<file path="config.mk">
export PLATFORM = asap7
export DESIGN_NAME = exc_sequencer
export DESIGN_NICKNAME = d
export VERILOG_FILES = /design/src/rtl/exc_sequencer.sv
export SDC_FILE = /design/constraint.sdc
export NUM_CORES = 1
export LEC_CHECK = 0
export BUFFER_PORTS_ARGS = -buffer_cell BUFx2_ASAP7_75t_R
export CORE_UTILIZATION = 40
export CORNER = BC
export DETAILED_ROUTE_END_ITERATION = 6
export GPL_TIMING_DRIVEN = 0
export SYNTH_ARGS = -nofsm -noshare
export SYNTH_HDL_FRONTEND = slang
export SYNTH_SLANG_ARGS = --single-unit
</file>
<file path="constraint.sdc">
# times in ps, capacitances in fF
create_clock -name clk -period 630 [get_ports clk]
set_clock_uncertainty 20 [all_clocks]
set_input_delay 126 -clock clk [delete_from_list [all_inputs] [get_ports clk]]
set_output_delay 126 -clock clk [all_outputs]
set_load 10 [all_outputs]
</file>
<file path="src/rtl/exc_sequencer.sv">
// -----------------------------------------------------------------------------
// exc_sequencer
//
// Purpose:
//   Sequences exceptions, interrupts and ERET between the MEM stage of a
//   5-stage pipeline and the CP0 register block. One event is accepted per
//   window. The sequencer then flushes the pipe, waits for data-memory traffic
//   to drain, issues a single-cycle commit to CP0 and finally redirects fetch
//   to the handler entry (exception/interrupt) or to EPC (ERET).
//
//   State walk: IDLE -> DRAIN -> COMMIT -> REDIRECT -> IDLE, one registered
//   state per step. All outputs are registered.
//
// Parameters:
//   HANDLER_ADDR   handler entry for exceptions and interrupts (BEV=1)
//   CNT_WIDTH      width of exc_count
//
// Optional feature (macro EXC_CNT_EN):
//   defined   : exc_count counts COMMITs of kind exception or interrupt,
//               wrapping at 2^CNT_WIDTH, cleared by rst.
//   undefined : exc_count is tied to zero, no counter flops.
//
// Ports:
//   clk            in   clock, all state on posedge
//   rst            in   synchronous active-high reset
//   mem_valid      in   MEM stage holds a valid instruction
//   mem_exc_vec    in   {PC_AdEL,RI,Ov,Sys,Bp,AdEL,AdES}
//   mem_pc         in   PC of the MEM-stage instruction
//   mem_bd         in   MEM-stage instruction is in a delay slot
//   mem_badvaddr   in   faulting address
//   mem_eret       in   MEM-stage instruction is ERET
//   int_pending    in   CP0 has an enabled, unmasked interrupt pending
//   mem_busy       in   data-memory transaction outstanding
//   epc_value      in   current CP0 EPC (sampled in COMMIT for ERET)
//   redirect_ready in   fetch accepts the redirect
//   flush          out  kill IF..MEM, block new fetch
//   cp0_exc_vec    out  exception vector to CP0 (COMMIT only)
//   cp0_epc_in     out  EPC value to CP0 (COMMIT only)
//   cp0_bd         out  BD flag to CP0 (COMMIT only)
//   cp0_badvaddr   out  BadVAddr to CP0 (COMMIT only)
//   cp0_eret       out  ERET pulse to CP0 (COMMIT only)
//   redirect_valid out  redirect_pc is valid (REDIRECT only)
//   redirect_pc    out  new fetch PC
//   exc_count      out  taken exception + interrupt count
// -----------------------------------------------------------------------------
module exc_sequencer #(
  parameter logic [31:0] HANDLER_ADDR = 32'hBFC00380,
  parameter int          CNT_WIDTH    = 16
) (
  input  logic                 clk,
  input  logic                 rst,
  input  logic                 mem_valid,
  input  logic [6:0]           mem_exc_vec,
  input  logic [31:0]          mem_pc,
  input  logic                 mem_bd,
  input  logic [31:0]          mem_badvaddr,
  input  logic                 mem_eret,
  input  logic                 int_pending,
  input  logic                 mem_busy,
  input  logic [31:0]          epc_value,
  input  logic                 redirect_ready,
  output logic                 flush,
  output logic [6:0]           cp0_exc_vec,
  output logic [31:0]          cp0_epc_in,
  output logic                 cp0_bd,
  output logic [31:0]          cp0_badvaddr,
  output logic                 cp0_eret,
  output logic                 redirect_valid,
  output logic [31:0]          redirect_pc,
  output logic [CNT_WIDTH-1:0] exc_count
);

  typedef enum logic [1:0] {
    ST_IDLE     = 2'd0,
    ST_DRAIN    = 2'd1,
    ST_COMMIT   = 2'd2,
    ST_REDIRECT = 2'd3
  } state_t;

  typedef enum logic [1:0] {
    KIND_EXC  = 2'd0,
    KIND_INT  = 2'd1,
    KIND_ERET = 2'd2
  } kind_t;

  // FSM state and fields latched at accept
  state_t      state_reg;
  kind_t       kind_reg;
  logic [6:0]  vec_reg;
  logic [31:0] epc_reg;
  logic        bd_reg;
  logic [31:0] badvaddr_reg;

  // Registered outputs
  logic        flush_reg;
  logic [6:0]  cp0_exc_vec_reg;
  logic [31:0] cp0_epc_in_reg;
  logic        cp0_bd_reg;
  logic [31:0] cp0_badvaddr_reg;
  logic        cp0_eret_reg;
  logic        redirect_valid_reg;
  logic [31:0] redirect_pc_reg;

  // Event classification at the MEM stage, evaluated only in IDLE.
  logic        exc_hit;
  logic        int_hit;
  logic        eret_hit;
  logic [31:0] epc_calc;

  // Exception outranks a pending interrupt, which outranks ERET.
  assign exc_hit  = mem_valid && (|mem_exc_vec);
  assign int_hit  = mem_valid && !(|mem_exc_vec) && int_pending;
  assign eret_hit = mem_valid && !(|mem_exc_vec) && !int_pending && mem_eret;

  // A delay-slot instruction restarts at its branch; 32-bit wrap is intended.
  assign epc_calc = mem_bd ? (mem_pc - 32'd4) : mem_pc;

  always_ff @(posedge clk) begin
    if (rst) begin
      state_reg          <= ST_IDLE;
      kind_reg           <= KIND_EXC;
      vec_reg            <= '0;
      epc_reg            <= '0;
      bd_reg             <= 1'b0;
      badvaddr_reg       <= '0;
      flush_reg          <= 1'b0;
      cp0_exc_vec_reg    <= '0;
      cp0_epc_in_reg     <= '0;
      cp0_bd_reg         <= 1'b0;
      cp0_badvaddr_reg   <= '0;
      cp0_eret_reg       <= 1'b0;
      redirect_valid_reg <= 1'b0;
      redirect_pc_reg    <= '0;
    end else begin
      case (state_reg)
        ST_IDLE: begin
          flush_reg          <= 1'b0;
          cp0_exc_vec_reg    <= '0;
          cp0_epc_in_reg     <= '0;
          cp0_bd_reg         <= 1'b0;
          cp0_badvaddr_reg   <= '0;
          cp0_eret_reg       <= 1'b0;
          redirect_valid_reg <= 1'b0;
          redirect_pc_reg    <= '0;
          if (exc_hit) begin
            kind_reg     <= KIND_EXC;
            vec_reg      <= mem_exc_vec;
            epc_reg      <= epc_calc;
            bd_reg       <= mem_bd;
            badvaddr_reg <= mem_badvaddr;
            flush_reg    <= 1'b1;
            state_reg    <= ST_DRAIN;
          end else if (int_hit) begin
            // CP0 raises the interrupt cause itself; only EPC/BD are needed.
            kind_reg     <= KIND_INT;
            vec_reg      <= '0;
            epc_reg      <= epc_calc;
            bd_reg       <= mem_bd;
            badvaddr_reg <= '0;
            flush_reg    <= 1'b1;
            state_reg    <= ST_DRAIN;
          end else if (eret_hit) begin
            kind_reg     <= KIND_ERET;
            vec_reg      <= '0;
            epc_reg      <= '0;
            bd_reg       <= 1'b0;
            badvaddr_reg <= '0;
            flush_reg    <= 1'b1;
            state_reg    <= ST_DRAIN;
          end
        end

        ST_DRAIN: begin
          flush_reg <= 1'b1;
          // mem_busy is sampled every DRAIN cycle, so the minimum dwell is one
          // cycle and the move to COMMIT follows the first idle sample.
          if (!mem_busy) begin
            state_reg <= ST_COMMIT;
            case (kind_reg)
              KIND_EXC: begin
                cp0_exc_vec_reg  <= vec_reg;
                cp0_epc_in_reg   <= epc_reg;
                cp0_bd_reg       <= bd_reg;
                cp0_badvaddr_reg <= badvaddr_reg;
              end
              KIND_INT: begin
                cp0_epc_in_reg   <= epc_reg;
                cp0_bd_reg       <= bd_reg;
              end
              KIND_ERET: begin
                cp0_eret_reg     <= 1'b1;
              end
              default: begin
                cp0_exc_vec_reg  <= '0;
              end
            endcase
          end
        end

        ST_COMMIT: begin
          // Commit lasts exactly one cycle; CP0 outputs return to zero.
          flush_reg          <= 1'b1;
          cp0_exc_vec_reg    <= '0;
          cp0_epc_in_reg     <= '0;
          cp0_bd_reg         <= 1'b0;
          cp0_badvaddr_reg   <= '0;
          cp0_eret_reg       <= 1'b0;
          redirect_valid_reg <= 1'b1;
          // ERET returns to the EPC that CP0 presents during COMMIT.
          redirect_pc_reg    <= (kind_reg == KIND_ERET) ? epc_value : HANDLER_ADDR;
          state_reg          <= ST_REDIRECT;
        end

        ST_REDIRECT: begin
          flush_reg <= 1'b1;
          if (redirect_ready) begin
            flush_reg          <= 1'b0;
            redirect_valid_reg <= 1'b0;
            redirect_pc_reg    <= '0;
            vec_reg            <= '0;
            epc_reg            <= '0;
            bd_reg             <= 1'b0;
            badvaddr_reg       <= '0;
            kind_reg           <= KIND_EXC;
            state_reg          <= ST_IDLE;
          end
        end

        default: begin
          state_reg <= ST_IDLE;
        end
      endcase
    end
  end

  assign flush          = flush_reg;
  assign cp0_exc_vec    = cp0_exc_vec_reg;
  assign cp0_epc_in     = cp0_epc_in_reg;
  assign cp0_bd         = cp0_bd_reg;
  assign cp0_badvaddr   = cp0_badvaddr_reg;
  assign cp0_eret       = cp0_eret_reg;
  assign redirect_valid = redirect_valid_reg;
  assign redirect_pc    = redirect_pc_reg;

`ifdef EXC_CNT_EN
  // Counts the same edge that enters COMMIT, so a reset during DRAIN never
  // counts an event that was dropped before its commit.
  logic [CNT_WIDTH-1:0] exc_count_reg;
  logic                 count_event;

  assign count_event = (state_reg == ST_DRAIN) && !mem_busy && (kind_reg != KIND_ERET);

  always_ff @(posedge clk) begin
    if (rst) begin
      exc_count_reg <= '0;
    end else if (count_event) begin
      exc_count_reg <= exc_count_reg + CNT_WIDTH'(1);
    end
  end

  assign exc_count = exc_count_reg;
`else
  genvar gi;
  generate
    for (gi = 0; gi < CNT_WIDTH; gi++) begin : g_cnt_tie
      assign exc_count[gi] = 1'b0;
    end
  endgenerate
`endif

endmodule

</file>
==> flow_metrics.py, run 1 <==
metrics = {
    "layout": {
        "area_growth_syn_to_layout_pct": 21.6,
        "final_common_cell": "BUFx2",
        "drive_gt1_frac": 0.462,
        "stdcell_area_um2": 147,
        "nets": 1281,
        "layout_common_cells": "BUFx2, DFFHQNx1, INVx1",
        "post-route-util": 0.499,
        "antenna_cells": 0,
    },
    "sta": {
        "maxSlewHeadroom": 0.836,
        "setup_viol": 0,
        "slew_violations": 0,
        "period_minus_slack_ps": 293,
        "hold_slack_ps": 16.7,
        "tightest_slew_ps": 52.4,
        "period_share": 0.466,
        "hold_viol": 0,
        "fin_setup_tns_ps": 0,
        "rsz0062_at_grt": "false",
        "fmax_mhz": 3410,
    },
    "clock_network": {
        "htree_levels": 4,
        "clock_latency_ps": 66,
        "path_clk_slew_ps": 17,
        "cts_resized": 0,
        "cts_hold_buffers": 0,
        "clock_path_buffers": 2,
        "root_buffer": "BUFx4",
        "cts_setup_buffers": 0,
        "clock_sinks": 183,
        "cts_tree": "done",
        "cts_buffers": 17,
    },
    "worst_hold_path": {
        "holdPathStages": 1,
        "min_path_type": "reg -> reg",
    },
    "worst_setup_path": {
        "criticalPathCategory": "reg -> out",
        "cp-start-kind": "register",
        "arrival_ps": 147,
        "crit_path_max_fanout": 2,
        "rrSetupSlack_ps": 387,
        "reg2reg_from": "state_reg[0]",
        "crit_start": "cp0_badvaddr[31]",
        "slowest_stage": "DFFHQNx1",
        "r2r-end": "cp0_badvaddr[3]",
        "end_kind": "output port",
        "path_cells": "INVx1, BUFx2",
        "reg2regPathDepth": 7,
        "cpPeakStageDelay_ps": 42,
        "cp.required_ps": 484,
        "endpoint": "cp0_badvaddr[31]",
    },
    "detailed_routing": {
        "vias": 8475,
        "drc": 0,
        "first_iter_violations": 162,
        "routed_wl_um": 2730,
        "drtAntennaViolNets": 0,
        "routedWlPerCell_um": 2.08,
        "viasPerCell": 6.47,
        "first_pass_iters": 4,
    },
    "pwr": {
        "powerDensity_nw_per_um2": 7070,
        "power_mw": 1.04,
        "power.leakage_nw": 93.8,
        "ir_worst_vdd_mv": 2.35,
    },
    "grt": {
        "grt_overflow_total": 0,
        "grt_use_total": 0.0880,
        "first_global_vias": 7979,
        "grt_max_degree": 18,
        "grt_pass1_wl_um": 4110,
    },
    "die": {
        "die_h_um": 19.4,
        "initial_core_util": 0.410,
        "die_area_um2": 375,
        "core-area_um2": 294,
        "io_pins": 234,
        "dieWidth_um": 19.4,
        "row_count": 63,
    },
    "place": {
        "gp_congestion": 0.535,
        "io_buffers": 217,
        "place.detailed.hpwl_um": 2070,
        "placed_area_um2": 141,
    },
    "logic_synthesis": {
        "yosysSeqAreaShare": 0.443,
        "synth-simple-area-share": 0.220,
        "yosysUniqueCellTypes": 30,
        "synth_compound_area_frac": 0.204,
        "synth-seq-cells": 183,
        "synthesis.yosys.warnings": 1,
        "synth.avg_cell_area_um2": 0.131,
        "syn_inst": 919,
        "netlist_area_um2": 121,
        "yosys.area_share.adder": 0,
        "synth_comb_area_leader": "simple AND/OR/NAND/NOR gates",
        "synthXorXnorAreaFrac": 0.0361,
    },
    "job": {
        "drv_cap": 0,
    },
    "outcome": {
        "status": "complete, no violations",
    },
}
==> report_power, final <==
part / leakage (nW) / switching, mW / total, mW / internal [mW]
registers: 30.1 / 0.0119 / 0.474 / 0.462
logic: 58.9 / 0.111 / 0.180 / 0.0692
clock network: 4.82 / 0.190 / 0.381 / 0.191
==> cells in the mapped netlist, drive strengths merged <==
cell | instances | share of area
OA211 | 35 | 0.034
OAI22 | 55 | 0.067
AND2 | 61 | 0.044
OR4 | 12 | 0.010
NAND2 | 39 | 0.029
AOI21 | 5 | 0.0048
NOR2 | 96 | 0.070
XNOR2 | 8 | 0.011
OR3 | 25 | 0.018
OA21 | 86 | 0.073
INV | 116 | 0.042
AO21 | 28 | 0.020
TIELO | 1 | 0.00036
OR5 | 4 | 0.0039
AND3 | 51 | 0.037
BUF | 80 | 0.054
OR2 | 9 | 0.0073
DFFHQN | 183 | 0.44
AO221 | 1 | 0.0012
OAI21 | 3 | 0.0029
AND4 | 1 | 0.00085
XOR2 | 19 | 0.025
AOI221 | 1 | 0.0017
==> final cells by class <==
type,instances,area (um2)
Fill cell,1630,147
Multi-Input combinational cell,539,55.5
Sequential cell,183,53.4
Timing Repair Buffer,217,15.8
Buffer,80,6.55
Inverter,116,5.07
Clock buffer,21,3.98
Tap cell,126,3.67
Clock inverter,11,1.91
Tie cell,16,0.700
==> per-stage QoR <==
stage / instances / setup WS, ps
after global routing: 1309 / 331
after floorplan: 934 / 303
after global placement: 1277 / 269
after detailed placement: 1277 / 270
after CTS: 1309 / 337
final: 1309 / 337
==> per-layer routing <==
| metal | vias to the layer above | routed length (um) | GRT usage |
|---|---|---|---|
| M1 | 3477 | - | - |
| M2 | 4438 | 1210 | 0.217 |
| M3 | 423 | 1120 | 0.150 |
| M4 | 137 | 240 | 0.0339 |
| M5 | 0 | 162 | 0.0355 |
| M6 | 0 | 0 | 0 |
| M7 | - | 0 | 0 |
==> critical path, delay by kind of cell, from the launching register on <==
kind	cells	cell delay (ps)
buf+inv	2	38
flops	1	42
==> cells by family after synthesis <==
| group | count (synthesis) |
|---|---|
| DFF | 183 |
| xor gates and xnor gates | 27 |
| and+or+nand+nor | 298 |
| buffers and inverters | 196 |
| other | 1 |
| AOI/OAI and AO/OA | 214 |
==> how the worst min path moves through the flow <==
stage | start | end | slack [ps]
after global routing | epc_reg[19] | epc_reg[19] | 18
final | epc_reg[28] | epc_reg[28] | 17
after global placement | epc_reg[27] | epc_reg[27] | 16
after CTS | epc_reg[28] | epc_reg[28] | 17
after detailed placement | epc_reg[26] | epc_reg[26] | 16
after floorplan | epc_reg[26] | epc_reg[26] | 16
Power figures use the tool's default switching activity.
==> run 2: changes to the inputs <==
ABC_AREA = 1   (was unset)
PLACE_DENSITY = 0.66   (was unset)
clock period = 250 ps   (was 630 ps; I/O delays follow)
==> run 2 against run 1 <==
Compared with the run above: flip-flop and latch count stayed put; wire length is 9.8% higher; hold slack worse by 13 ps; critical path type is now reg -> reg; largest power group unchanged; highest routed layer unchanged.
==> flow_metrics.py, run 2 <==
metrics = {
    "outcome": {
        "status": "complete, no violations",
    },
    "die": {
        "initial_core_util": 0.404,
        "core-area_um2": 328,
        "dieWidth_um": 20.2,
        "die_area_um2": 408,
        "row_count": 67,
        "die_h_um": 20.2,
        "io_pins": 234,
    },
    "sta": {
        "fmax_mhz": 4160,
        "period_minus_slack_ps": 241,
        "period_share": 0.962,
        "tightest_slew_ps": 59.8,
        "maxSlewHeadroom": 0.813,
        "hold_slack_ps": 3.36,
        "setup_viol": 0,
        "slew_violations": 0,
        "layout_setup_ws_ps": 9.41,
        "rsz0062_at_grt": "false",
        "hold_viol": 0,
        "fin_setup_tns_ps": 0,
    },
    "logic_synthesis": {
        "yosysSeqAreaShare": 0.403,
        "syn_inst": 1139,
        "netlist_area_um2": 133,
        "async_reset_ff_frac": 0,
        "yosysUniqueCellTypes": 29,
        "yosysMostFrequentCell": "INVx1",
        "synthFlopType": "DFFHQNx1",
        "synth_top_area_frac": 0.403,
        "synthesis.yosys.warnings": 1,
        "synth.avg_cell_area_um2": 0.116,
        "synth_area_leaders": "DFFHQNx1, INVx1, NAND2x1",
        "synthTopCellsByCount": "INVx1, DFFHQNx1, NAND2x1, NOR2x1, AO21x1",
        "synth-seq-cells": 183,
        "yosysTopAreaCell": "DFFHQNx1",
    },
    "worst_setup_path": {
        "crit_path_max_fanout": 10,
        "reg2reg_from": "state_reg[0]",
        "cp-start-kind": "register",
        "cp.required_ps": 281,
        "criticalPathCategory": "reg -> reg",
        "reg2regPathDepth": 9,
        "arrival_ps": 272,
        "rrSetupSlack_ps": 9,
        "end_kind": "register",
        "r2r-end": "epc_reg[2]",
    },
    "layout": {
        "final_common_cell": "BUFx2",
        "area_growth_syn_to_layout_pct": 29.1,
        "num-fill-cells": 1794,
        "layout_common_cells": "BUFx2, INVx1, DFFHQNx1",
        "multi_input_area_um2": 61.7,
        "post-route-util": 0.522,
        "drive_gt1_frac": 0.424,
        "antenna_cells": 0,
        "final_cells": 1709,
        "seqCellArea_um2": 53.4,
        "stdcell_area_um2": 171,
        "nets": 1674,
    },
    "detailed_routing": {
        "routed_wl_um": 2990,
        "dr_wl_m4_um": 258,
        "routedWlPerCell_um": 1.75,
        "vias": 10300,
        "drc": 0,
        "first_iter_violations": 160,
        "first_pass_iters": 4,
        "drtAntennaViolNets": 0,
        "wl_m2_um": 1160,
        "top_layer": "M5",
        "viasPerCell": 6.03,
        "wl_m3_um": 1440,
    },
    "place": {
        "io_buffers": 215,
        "gp_congestion": 0.547,
        "placed_area_um2": 153,
        "place_inst": 1503,
        "pre_cts_slack_ps": -14.4,
        "place.detailed.hpwl_um": 2280,
    },
    "grt": {
        "grt_overflow_total": 0,
        "first_global_vias": 9667,
        "grt_pass1_wl_um": 4640,
        "grt_use_total": 0.0895,
        "grt_max_degree": 17,
    },
    "clock_network": {
        "clock_sinks": 183,
        "path_clk_slew_ps": 13,
        "cts_buffers": 17,
        "cts_tree": "done",
        "htree_levels": 4,
        "clock_latency_ps": 65,
        "clock_path_buffers": 2,
        "root_buffer": "BUFx4",
    },
    "pwr": {
        "powerDensity_nw_per_um2": 19700,
        "power.leakage_nw": 102,
        "ir_worst_vdd_mv": 6.25,
        "power_mw": 3.37,
    },
    "worst_hold_path": {
        "holdPathStages": 4,
        "min_path_type": "in -> reg",
        "min-delay-start": "mem_pc[18]",
        "hold_end": "epc_reg[18]",
    },
    "job": {
        "drv_cap": 0,
    },
}
==> run 2: how the worst max path moves through the flow <==
stage | depth (start not counted) | to | startpoint
after floorplan | 8 | kind_reg[1] | state_reg[0]
after global placement | 8 | kind_reg[1] | state_reg[0]
after detailed placement | 8 | kind_reg[1] | state_reg[0]
after CTS | 9 | cp0_exc_vec[4] | state_reg[1]
after global routing | 9 | epc_reg[15] | state_reg[0]
final | 9 | epc_reg[2] | state_reg[0]
==> run 2: timing repair <==
action                     CTS  global route
hold endpoints to repair    98            19
hold buffers               150            19
setup endpoints to repair   60            12
resized for setup            3             3
setup buffers                5             2
pin swaps                    1             2
==> run 2: logic make-up (layout without fill, tap and decap cells) <==
| kind of cell | after synthesis | after routing | synth area share |
|---|---|---|---|
| buffers and inverters | 341 | 762 | 0.131 |
| and+or+nand+nor | 301 | 301 | 0.206 |
| AOI/OAI and AO/OA | 298 | 298 | 0.241 |
| DFF | 183 | 183 | 0.403 |
| xor gates and xnor gates | 15 | 15 | 0.0181 |
| other | 1 | 16 | 0.000330 |
==> run 2: layout make-up <==
cell class	instances	share of cell area
Buffer	79	0.0351
Multi-Input combinational cell	614	0.361
Timing Repair Buffer	391	0.167
Clock inverter	7	0.00392
Tie cell	16	0.00409
Sequential cell	183	0.312
Clock buffer	24	0.0272
Inverter	261	0.0670
Tap cell	134	0.0228
==> run 2: critical path, cell delays in order, from the launching register on <==
cell and delay [ps]:
DFFHQNx2 49, BUFx6f 17, NOR2x2 12, AND2x2 22, AOI21x1 15, NAND2x2 18
NOR2x2 20, BUFx3 29, NAND2x1 11, AOI21x1 9
==> run 2: layer usage <==
metal / global-route usage / vias up
M7: 0 / -
M5: 0.0285 / 0
M1: - / 4367
M4: 0.0340 / 158
M3: 0.180 / 488
M6: 0 / 0
M2: 0.194 / 5297
==> run 2: report_power, final <==
part / leakage (nW) / internal (mW) / switching [mW] / total, mW
clock: 4.90 / 0.534 / 0.434 / 0.967
sequential: 29.9 / 1.29 / 0.0477 / 1.34
combinational: 67.3 / 0.428 / 0.641 / 1.07
total: 102 / 2.25 / 1.12 / 3.37
==> run 3: changes to the inputs <==
PLACE_DENSITY = unset   (was 0.66)
clock period = 230 ps   (was 250 ps; I/O delays follow)
==> run 3 against run 2 <==
Compared with the run above: critical path type unchanged; the flow now finishes with violations (negative setup slack); via count increased by 1.8%; die area unchanged; critical path depth unchanged; largest cell class unchanged; largest power group unchanged; count of clock-buffer cells in the layout unchanged.
==> flow_metrics.py, run 3 (synthesis results as in run 2) <==
metrics = {
    "outcome": {
        "status": "finished, violations left",
        "violations": "negative setup slack",
    },
    "die": {
        "core-area_um2": 328,
        "die_h_um": 20.2,
        "dieWidth_um": 20.2,
        "row_count": 67,
        "initial_core_util": 0.404,
        "die_area_um2": 408,
        "io_pins": 234,
    },
    "clock_network": {
        "clock_latency_ps": 64,
        "root_buffer": "BUFx4",
        "htree_levels": 4,
        "cts_tree": "done",
        "clock_path_buffers": 2,
        "clock_sinks": 183,
        "cts_buffers": 17,
        "path_clk_slew_ps": 16,
    },
    "worst_setup_path": {
        "cp_common_cell": "OA21x2",
        "critPathBufInv": 3,
        "r2r-end": "badvaddr_reg[29]",
        "end_kind": "register",
        "crit_path_max_fanout": 10,
        "arrival_ps": 271,
        "cp-start-kind": "register",
        "path_cells": "BUFx6f, AND2x4, OA21x2, AOI21x1, NAND2x2, INVx3, BUFx4f, OA21x2, NOR2x1",
        "cp.depth": 9,
        "reg2reg_from": "state_reg[0]",
        "rrSetupSlack_ps": -6,
        "cpPeakStageDelay_ps": 47,
        "crit_start": "state_reg[0]",
        "cp_top_family": "buffers and inverters",
        "cp.required_ps": 265,
        "endpoint": "badvaddr_reg[29]",
        "reg2regPathDepth": 9,
        "slowest_stage": "DFFHQNx2",
        "criticalPathCategory": "reg -> reg",
    },
    "place": {
        "place.detailed.hpwl_um": 2280,
        "io_buffers": 215,
        "placed_area_um2": 153,
        "pre_cts_slack_ps": -28.4,
        "gp_congestion": 0.566,
    },
    "pwr": {
        "power_mw": 3.89,
        "powerDensity_nw_per_um2": 22000,
        "ir_worst_vdd_mv": 6.80,
        "power.leakage_nw": 107,
    },
    "sta": {
        "hold_viol": 0,
        "period_share": 1.03,
        "fmax_mhz": 4240,
        "fin_setup_tns_ps": -201,
        "rsz0062_at_grt": "true",
        "setup_viol": 60,
        "period_minus_slack_ps": 236,
        "slew_violations": 0,
        "layout_setup_ws_ps": -5.79,
        "tightest_slew_ps": 56.4,
        "maxSlewHeadroom": 0.824,
    },
    "job": {
        "drv_cap": 0,
    },
    "detailed_routing": {
        "first_pass_iters": 3,
        "routed_wl_um": 3110,
        "viasPerCell": 6.03,
        "drtAntennaViolNets": 0,
        "drc": 0,
        "routedWlPerCell_um": 1.79,
        "first_iter_violations": 185,
        "vias": 10500,
    },
    "layout": {
        "layout_common_cells": "BUFx2, INVx1, DFFHQNx1",
        "post-route-util": 0.538,
        "drive_gt1_frac": 0.443,
        "area_growth_syn_to_layout_pct": 33.3,
        "nets": 1705,
        "stdcell_area_um2": 177,
        "antenna_cells": 0,
        "final_common_cell": "BUFx2",
    },
    "grt": {
        "grt_max_degree": 17,
        "first_global_vias": 9977,
        "grt_overflow_total": 0,
        "grt_pass1_wl_um": 4830,
        "grt_use_total": 0.0929,
    },
    "worst_hold_path": {
        "min_path_type": "in -> reg",
    },
}
run 3: routing by layer:
metal  wire [um]  track usage  vias to the layer above  share of wire
M7             0            0                        -              0
M4           229       0.0275                      152          0.074
M5           121       0.0275                        0          0.039
M6             0            0                        0              0
M1             -            -                     4430              -
M3          1510        0.191                      508           0.49
M2          1250        0.205                     5408           0.40
run 3: timing repair:
item	CTS	global route
hold buffers	188	2
endpoints found under the hold margin	108	2
gates cloned	1	2
pin swaps	14	11
setup endpoints to repair	107	102
resized for setup	26	28
setup buffers	7	6
run 3: cell type report:
class                           count  area [um2]
Inverter                          261        11.5
Clock buffer                       24        5.45
Tap cell                          134        3.91
Buffer                             80        6.69
Clock inverter                      8        1.22
Multi-Input combinational cell    614        62.6
Sequential cell                   183        53.4
Timing Repair Buffer              421        31.3
Tie cell                           16       0.700
Fill cell                        1852         151
run 3: worst min-delay path by stage:
stage	endpoint	startpoint	cells past startpoint
CTS	flush	redirect_ready	5
detailed placement	vec_reg[3]	vec_reg[3]	2
floorplan	flush	redirect_ready	1
global route	epc_reg[7]	mem_pc[7]	5
global placement	epc_reg[0]	epc_reg[0]	3
finish	vec_reg[6]	mem_exc_vec[6]	5
run 3: stage by stage:
step	hold WS [ps]	cells
after floorplan	21.9	1154
after global placement	25.5	1503
after detailed placement	25.5	1503
after CTS	0.0650	1731
after global routing	0.552	1741
final	2.86	1741
run 3: power by group:
group / internal [mW] / switching [mW]
clock network: 0.703 / 0.497
logic: 0.517 / 0.720
registers: 1.40 / 0.0515
run 3: worst reg2reg max path, stage delays in order (launching register included):
cell and delay [ps]:
DFFHQNx2 47, BUFx6f 17, AND2x4 14, OA21x2 18, AOI21x1 13, NAND2x2 26
INVx3 20, BUFx4f 24, OA21x2 20, NOR2x1 7
